===== src/rtl/sdram_pattern_checker_pkg.sv =====
`default_nettype none
// ============================================================================
// Package   : sdram_test_pkg
// Purpose   : FSM state codes, pattern mode codes and fill byte for the checker
// Revision  : 1.0
// ============================================================================
package sdram_test_pkg;

  localparam int IDX_W = 20;
  localparam int ERR_W = 16;

  typedef logic [2:0] state_t;
  localparam state_t ST_IDLE  = 3'd0;
  localparam state_t ST_WRITE = 3'd1;
  localparam state_t ST_READ  = 3'd2;
  localparam state_t ST_DRAIN = 3'd3;
  localparam state_t ST_DONE  = 3'd4;

  typedef logic [1:0] mode_t;
  localparam mode_t MODE_BYTE_RAMP = 2'd0;
  localparam mode_t MODE_WALK_ONE  = 2'd1;
  localparam mode_t MODE_INV_INDEX = 2'd2;
  localparam mode_t MODE_CONST     = 2'd3;

  localparam logic [7:0] CONST_BYTE = 8'hA5;

endpackage
`default_nettype wire


===== src/rtl/sdram_pattern_gen.sv =====
`default_nettype none
// ============================================================================
// Module    : sdram_pattern_gen
// Purpose   : Combinational test-pattern word for a given mode and word index
// Revision  : 1.0
// ============================================================================
module sdram_pattern_gen
  import sdram_test_pkg::*;
#(
  parameter int DATA_W = 16
) (
  input  wire [1:0]       mode,
  input  wire [IDX_W-1:0] index,
  output logic [DATA_W-1:0] data
);
  localparam int NBYTES = DATA_W / 8;

  logic [7:0]       lane_base;
  logic [IDX_W-1:0] walk_pos;
  logic [IDX_W-1:0] inv_index;

  assign lane_base = 8'(index * NBYTES);
  assign walk_pos  = index % IDX_W'(DATA_W);
  assign inv_index = ~index;

  always_comb begin
    data = '0;
    case (mode)
      // Byte lane 0 sits in the most significant byte.
      MODE_BYTE_RAMP:
        for (int b = 0; b < NBYTES; b++)
          data[DATA_W-1-8*b -: 8] = (lane_base + 8'(b)) ^ 8'h80;
      MODE_WALK_ONE:  data = {{(DATA_W-1){1'b0}}, 1'b1} << walk_pos;
      MODE_INV_INDEX: data = DATA_W'(inv_index);
      MODE_CONST:     data = {NBYTES{CONST_BYTE}};
      default:        data = '0;
    endcase
  end
endmodule
`default_nettype wire


===== config.mk =====
export PLATFORM = ihp-sg13g2
export DESIGN_NAME = sdram_pattern_gen
export DESIGN_NICKNAME = d
export VERILOG_FILES = /design/src/rtl/sdram_pattern_checker_pkg.sv /design/src/rtl/sdram_pattern_gen.sv
export SDC_FILE = /design/constraint.sdc
export NUM_CORES = 1
export LEC_CHECK = 0
export BUFFER_PORTS_ARGS = -buffer_cell sg13g2_buf_2
export CORE_AREA = 20 20 83 86
export DETAILED_ROUTE_END_ITERATION = 8
export DIE_AREA = 0 0 103 106
export PLACE_DENSITY = 0.39
export SLEW_MARGIN = 30
export SYNTH_ARGS = -nofsm -noshare
export SYNTH_HDL_FRONTEND = slang
export SYNTH_SLANG_ARGS = --single-unit

===== constraint.sdc =====
create_clock -name vclk -period 0.8
set_input_delay 0.16 -clock vclk [all_inputs]
set_output_delay 0.16 -clock vclk [all_outputs]
set_load 0.02 [all_outputs]

==> summary.txt, run 1 <==
Status
  • Status: complete, but fails checks
  • Violated checks: setup timing

Synth
  • Post-Syn Area: 766 µm²
  • Mux contribution to synthesized area: 0%
  • Most frequent cells after synthesis: 8 x nor2b_1, 8 x o21ai_1, 7 x a21oi_1
  • Compound-Gate Fraction of Synth Area: 39.6%
  • Post-synthesis xor/xnor area fraction: 0%
  • Largest family of logic cells by synthesized area: simple AND/OR/NAND/NOR gates
  • Sequential share of the synthesized area: 0%
  • Synthesized net count: 95
  • Syn avg cell area: 10.5 µm²
  • Post-synthesis simple-gate area fraction: 43.6%
  • Yosys cell types: 25
  • Yosys warnings: 0
  • Top cells by area, synth: a21o_1 10%, nor2b_1 9.5%, o21ai_1 9.5%
  • Synth top area share: 9.95%
  • Dominant cell type by area after synthesis: a21o_1
  • Cells after synthesis: 73

Global route
  • Vias in the first global route: 767
  • Global route total overflow: 0
  • Initial antenna violation count: 0
  • Total Routing Usage GR: 3.87%
  • Global-route wire length before repair: 4850 µm
  • Largest net degree at the start of global routing: 9

Timing
  • Slew Viols, Final: 0
  • Worst-margin pin slew: 0.193 ns
  • Max-fanout violation count: 0
  • Crit share post-route: 112%
  • Tmin final: 0.900 ns
  • Setup WS post-layout: -0.0995 ns
  • Rel. slew slack: 92.3%
  • Final Hold Viols: 0
  • Max Clk Rate: 1110 MHz
  • Final setup fails: 16
  • RSZ-0062 raised after global routing: yes

Hold path
  • Hold Crit Class: in -> out
  • Hold-critical path depth: 3

Cells and area
  • Fin nets: 161
  • Design Area, Final: 0.00167 mm²
  • Multi-input logic area: 697 µm²
  • Seq Cell Count: 0
  • Fillers: 259
  • Reg area: 0 µm²
  • Share of post-route cells with drive strength above 1: 46.0%
  • Ant diodes: 0
  • Syn-to-layout area delta: 118%
  • Clock buffers: 0

Placed design
  • DP Wirelength: 2530 µm
  • Placed cell area: 0.00119 mm²
  • GPL Wtd Cong: 0.569
  • Port Buffers: 34
  • Pre-CTS WS: -0.156 ns

Setup path
  • Crit path launch type: input pin
  • WP data required: 0.64 ns
  • WS Path Type: in -> out
  • Max FO, Critical Path: 4
  • Critical Path AT: 0.74 ns
  • Crit. End Element: primary output

Power and ir drop
  • Switch Pwr: 0.164 mW
  • Pwr Density: 232 mW/mm²
  • Comb pwr: 0.389 mW
  • Internal power: 0.224 mW
  • Switching share of power: 42.2%
  • Sequential power share: 0%
  • Sequential power: 0 mW
  • P_leak: 145 nW
  • Combinational Power Share: 100.0%
  • Overall power: 0.389 mW
  • Worst vdd ir: 0.00295 V
  • Max power group: combinational cells

Run
  • Max-cap violation count: 0

Route
  • Antenna-violating nets left: 0
  • DRT Wirelength: 3240 µm
  • DRC viols: 0
  • Vias per inst: 5.44
  • DR WL/cell: 23.6 µm
  • Via count: 745
  • DRT iter0 DRCs: 64
  • Drt pass-1 iters: 4

Floorplanning
  • Die X-Extent: 103 µm
  • Rows: 16
  • Full die area: 0.0109 mm²
  • Num tapcells: 0
  • I/O Pins: 38
  • Initial Utilization: 20.3%
  • Die height: 106 µm
  • CORE AREA: 0.00377 mm²

Clock tree
  • CTS hold repair buffers: 0
[final cells by class]
type	instances	share of cell area [%]
repair buffers	69	55.4
inverters	6	2.93
multi-input cells	62	41.6
[timing repair]
action                                  in CTS  in global routing
pin swaps                                   15                 15
endpoints found under the setup margin      16                 16
resized for setup                           42                 12
setup buffers                                1                  6
[worst max-delay path, stage by stage]
cell	delay [ns]
buf_16	0.05
buf_8	0.06
nand2b_1	0.07
buf_2	0.09
o21ai_1	0.09
a21o_1	0.14
buf_8	0.08
[kinds of logic after synthesis]
family          count (synthesis)
compound gates                 28
buf+inv                        11
simple gates                   34
[metal layers]
metal,global-route usage [%],up-vias,routed length (µm)
Metal5,0,-,0
Metal3,6.02,18,1400
Metal4,0,0,102
Metal2,10.1,334,1740
Metal1,-,393,-
[power by group through the flow]
stage | Clock [mW] | Sequential [mW] | Combinational [mW]
after floorplan | 0 | 0 | 0.151
after global placement | 0 | 0 | 0.268
after detailed placement | 0 | 0 | 0.268
after CTS | 0 | 0 | 0.358
after global routing | 0 | 0 | 0.418
[path summary, 6_finish.rpt]
check / start / endpoint
max: index[3] / data[9]
min: index[10] / data[10]
[stage by stage]
stage | hold WS (ns) | instances | util [%] | setup TNS, ns
after CTS | 0.531 | 132 | 40.7 | -1.11
after global placement | 0.529 | 131 | 31.6 | -1.89
final | 0.524 | 137 | 44.3 | -1.02
after detailed placement | 0.531 | 131 | 31.6 | -1.95
after floorplan | 0.424 | 73 | - | 0
after global routing | 0.549 | 137 | 44.3 | -1.76
[cells in the final DEF (no fill, tap or decap), drive strengths merged, types with 2 or more instances in the layout]
| cell | n |
|---|---|
| or2 | 3 |
| nor2 | 3 |
| buf | 69 |
| nor4 | 2 |
| or3 | 2 |
| nand2b | 4 |
| nor2b | 10 |
| nand4 | 2 |
| nand3 | 2 |
| nand2 | 2 |
| a221oi | 4 |
| inv | 6 |
| a21o | 6 |
| a21oi | 7 |
| o21ai | 8 |
| a22oi | 3 |
Power figures use the tool's default switching activity.
==> run 2: changes to the inputs <==
- SKIP_LAST_GASP: default -> 1
==> run 2 against run 1 <==
The run still ends with setup timing unresolved; first-iteration DRC count is 28% lower; power is 0.75% lower; via count is 3.5% lower.
==> summary.txt, run 2 (synthesis gave the netlist of run 1 again) <==
Setup path
  • WS Path Type: in -> out
  • Slowest CP cell: nor2b_2
  • Crit. End Element: primary output
  • Slowest stage delay, CP: 0.20 ns
  • CP cell instances: buf_16, nor2b_2, a22oi_1, a21o_1, buf_8
  • Critical Path AT: 0.74 ns
  • Crit path launch type: input pin
  • Max FO, Critical Path: 8
  • WP data required: 0.64 ns

Placed design
  • GPL Wtd Cong: 0.569
  • DP Wirelength: 2530 µm
  • Pre-CTS WS: -0.156 ns
  • Post-Place Cells: 131
  • Port Buffers: 34

Power and ir drop
  • Worst vdd ir: 0.00318 V
  • Sequential power: 0 mW
  • Sequential power share: 0%
  • Internal power: 0.222 mW
  • Max power group: combinational cells
  • Switching share of power: 42.5%
  • Combinational Power Share: 100.0%
  • Switch Pwr: 0.164 mW
  • P_leak: 146 nW
  • Comb pwr: 0.386 mW
  • Pwr Density: 233 mW/mm²

Route
  • Drt pass-1 iters: 4
  • DR WL/cell: 23.7 µm
  • DR WL Metal4: 54 µm
  • Via count: 719
  • Length of routed Metal3 wiring: 1400 µm
  • DRC viols: 0
  • Vias per inst: 5.33
  • DRT iter0 DRCs: 46
  • Metal2 Wirelength: 1750 µm
  • DRT Wirelength: 3210 µm
  • Antenna-violating nets left: 0

Cells and area
  • Most frequent cells in the layout: 28 x buf_2, 22 x buf_1, 10 x buf_8
  • Cell Count, Final, Fillers Out: 135
  • Most common cell after layout, fill and taps aside: buf_2
  • Reg area: 0 µm²
  • Fin nets: 159
  • Share of post-route cells with drive strength above 1: 46.7%
  • Syn-to-layout area delta: 116%
  • Ant diodes: 0
  • Seq Cell Count: 0
  • Final core utilization: 43.9%
  • Clock buffers: 0

Timing
  • Crit share post-route: 113%
  • Rel. slew slack: 91.9%
  • Tmin final: 0.904 ns
  • Worst-margin pin slew: 0.202 ns
  • Setup WS post-layout: -0.104 ns
  • Fin Hold WS: 0.524 ns
  • Final setup fails: 16
  • RSZ-0062 raised after global routing: yes
  • Max-fanout violation count: 0
  • Slew Viols, Final: 0
  • Max Clk Rate: 1110 MHz
  • Final Hold Viols: 0

Global route
  • Total Routing Usage GR: 3.87%
  • Vias in the first global route: 769
  • Largest net degree at the start of global routing: 9
  • Initial antenna violation count: 0
  • Global route total overflow: 0
  • Global-route wire length before repair: 4840 µm

Floorplanning
  • Die height: 106 µm
  • I/O Pins: 38
  • CORE AREA: 0.00377 mm²
  • Full die area: 0.0109 mm²
  • Die X-Extent: 103 µm
  • Initial Utilization: 20.3%
  • Rows: 16
  • Num tapcells: 0

Clock tree
  • CTS hold repair buffers: 0

Run
  • Max-cap violation count: 0

Status
  • Violated checks: setup timing
  • Status: complete, but fails checks

Hold path
  • Hold Crit Class: in -> out
run 2: changes by cell type in the layout (fill, tap and decap cells not counted), sizes merged:
cell and change:
buf -2
run 2: repair_timing:
action	4_1_cts	5_1_grt
pin swaps	14	14
resized for setup	39	14
endpoints found under the setup margin	16	16
setup buffers	1	4
run 2: critical path: cells and delay by family:
kind,cells,cell delay [ns]
AOI/OAI and AO/OA,2,0.24
and+or+nand+nor,1,0.20
buffers and inverters,2,0.13
run 2: worst paths after layout:
kind       from  endpoint  cells past startpoint  slack [ns]
max     mode[1]   data[7]                      5       -0.10
min   index[10]  data[10]                      3        0.52
run 2: area by class of cell:
cell class                      instances  area [µm²]
Timing Repair Buffer                   67         905
Multi-Input combinational cell         62         702
Fill cell                             261        2120
Inverter                                6        49.0
run 2: power groups by stage:
stage	logic (mW)	clock network [mW]	registers [mW]
after global routing	0.414	0	0
after CTS	0.355	0	0
after detailed placement	0.268	0	0
after global placement	0.268	0	0
after floorplan	0.151	0	0
run 2: stage by stage:
step	TNS (ns)	power (mW)	area [µm²]
floorplan	0	0.151	766
global placement	-1.89	0.268	1190
detailed placement	-1.95	0.268	1190
CTS	-1.15	0.355	1520
global route	-1.88	0.414	1660
finish	-1.17	0.386	1660
run 2: per-layer routing:
layer	up-vias	share of wire (%)	global-route usage, %
Metal1	390	-	-
Metal2	317	55	10.0
Metal3	12	44	6.06
Metal4	0	1.7	0
Metal5	-	0	0
==> run 3: changes to the inputs <==
==> constraint.sdc (replaced) <==
create_clock -name vclk -period 0.8
set_input_delay 0.16 -clock vclk [all_inputs]
set_output_delay 0.16 -clock vclk [all_outputs]
set_load 0.01 [all_outputs]
==> run 3 against run 2 <==
The run still ends with setup timing unresolved; clock-buffer cell count unchanged; combinational power down 17%; hold slack worse by 0.0047 ns; global-route usage about the same; via count up 0.42%; critical endpoint unchanged.
==> summary.txt, run 3 (synthesis gave the netlist of run 1 again) <==
Status
  • Status: complete, but fails checks
  • Violated checks: setup timing

Global route
  • Largest net degree at the start of global routing: 9
  • Initial antenna violation count: 0
  • Total Routing Usage GR: 3.86%
  • Vias in the first global route: 768
  • Global route total overflow: 0
  • Global-route wire length before repair: 4820 µm

Timing
  • RSZ-0062 raised after global routing: yes
  • Final setup fails: 14
  • Slew Viols, Final: 0
  • Final Hold Viols: 0
  • Tmin final: 0.881 ns
  • Max-fanout violation count: 0
  • Rel. slew slack: 92.8%
  • Max Clk Rate: 1140 MHz
  • Setup WS post-layout: -0.0809 ns
  • Fin Hold WS: 0.520 ns
  • Crit share post-route: 110%
  • Worst-margin pin slew: 0.180 ns

Power and ir drop
  • Comb pwr: 0.321 mW
  • Switching share of power: 41.5%
  • Sequential power share: 0%
  • Combinational Power Share: 100.0%
  • Overall power: 0.322 mW
  • Worst vdd ir: 0.00124 V
  • Switch Pwr: 0.134 mW
  • Pwr Density: 207 mW/mm²
  • P_leak: 149 nW
  • Internal power: 0.188 mW
  • Max power group: combinational cells
  • Sequential power: 0 mW

Route
  • DRT iter0 DRCs: 42
  • Via count: 722
  • Drt pass-1 iters: 4
  • Vias per inst: 5.35
  • DRC viols: 0
  • Antenna-violating nets left: 0
  • DRT Wirelength: 3130 µm
  • DR WL/cell: 23.2 µm

Floorplanning
  • Initial Utilization: 20.3%
  • CORE AREA: 0.00377 mm²
  • Die X-Extent: 103 µm
  • I/O Pins: 38
  • Rows: 16
  • Die height: 106 µm
  • Full die area: 0.0109 mm²
  • Num tapcells: 0

Placed design
  • Port Buffers: 34
  • Post-Place Cells: 129
  • GPL Wtd Cong: 0.568
  • DP Wirelength: 2540 µm

Hold path
  • Hold Crit Class: in -> out

Cells and area
  • Clock buffers: 0
  • Share of post-route cells with drive strength above 1: 43.7%
  • Most common cell after layout, fill and taps aside: buf_2
  • Most frequent cells in the layout: 31 x buf_2, 25 x buf_1, 8 x o21ai_1
  • Fin nets: 159
  • Ant diodes: 0
  • Cell Count, Final, Fillers Out: 135
  • Reg area: 0 µm²
  • Syn-to-layout area delta: 103%
  • Seq Cell Count: 0

Setup path
  • WS Path Type: in -> out
  • WP data required: 0.64 ns
  • Max FO, Critical Path: 8
  • Crit. End Element: primary output
  • Critical Path AT: 0.72 ns
  • Crit path launch type: input pin

Run
  • Max-cap violation count: 0

Clock tree
  • CTS hold repair buffers: 0
run 3: layout make-up:
cell class | instances | area, µm²
inverters | 6 | 49.0
repair buffers | 67 | 804
fillers | 268 | 2220
multi-input cells | 62 | 699
run 3: through the flow:
step	worst slack [ns]	TNS (ns)	cell area [µm²]	util, %
5_1_grt	-0.132	-1.51	1550	41.1
4_1_cts	-0.114	-0.949	1480	39.2
3_5_place_dp	-0.154	-1.94	1180	31.3
3_3_place_gp	-0.145	-1.79	1180	31.3
2_1_floorplan	0.0545	0	766	-
6_report	-0.0809	-0.812	1550	41.1
run 3: worst max-delay path: stages:
cell,delay (ns)
buf_16,0.05
nor2b_2,0.20
a22oi_1,0.11
a21o_1,0.12
buf_2,0.08
run 3: path summary, 6_finish.rpt:
| check | to | depth (start not counted) | slack (ns) | startpoint |
|---|---|---|---|---|
| max | data[7] | 5 | -0.08 | mode[1] |
| min | data[13] | 3 | 0.52 | index[13] |
run 3: power groups by stage:
stage / registers (mW) / logic, mW / clock network (mW)
after global routing: 0 / 0.348 / 0
after CTS: 0 / 0.308 / 0
after detailed placement: 0 / 0.245 / 0
after global placement: 0 / 0.243 / 0
after floorplan: 0 / 0.128 / 0
run 3: routing by layer:
layer / routed length, µm / vias up / GRT usage (%)
Metal1: - / 388 / -
Metal2: 1710 / 317 / 9.79
Metal3: 1370 / 17 / 6.19
Metal4: 52 / 0 / 0
Metal5: 0 / - / 0
run 3: what timing repair did:
action,CTS,global route
gates resized for setup,34,7
cloned,0,0
setup buffers,7,2
hold endpoints to repair,0,0
endpoints found under the setup margin,16,16
pin swaps,18,10
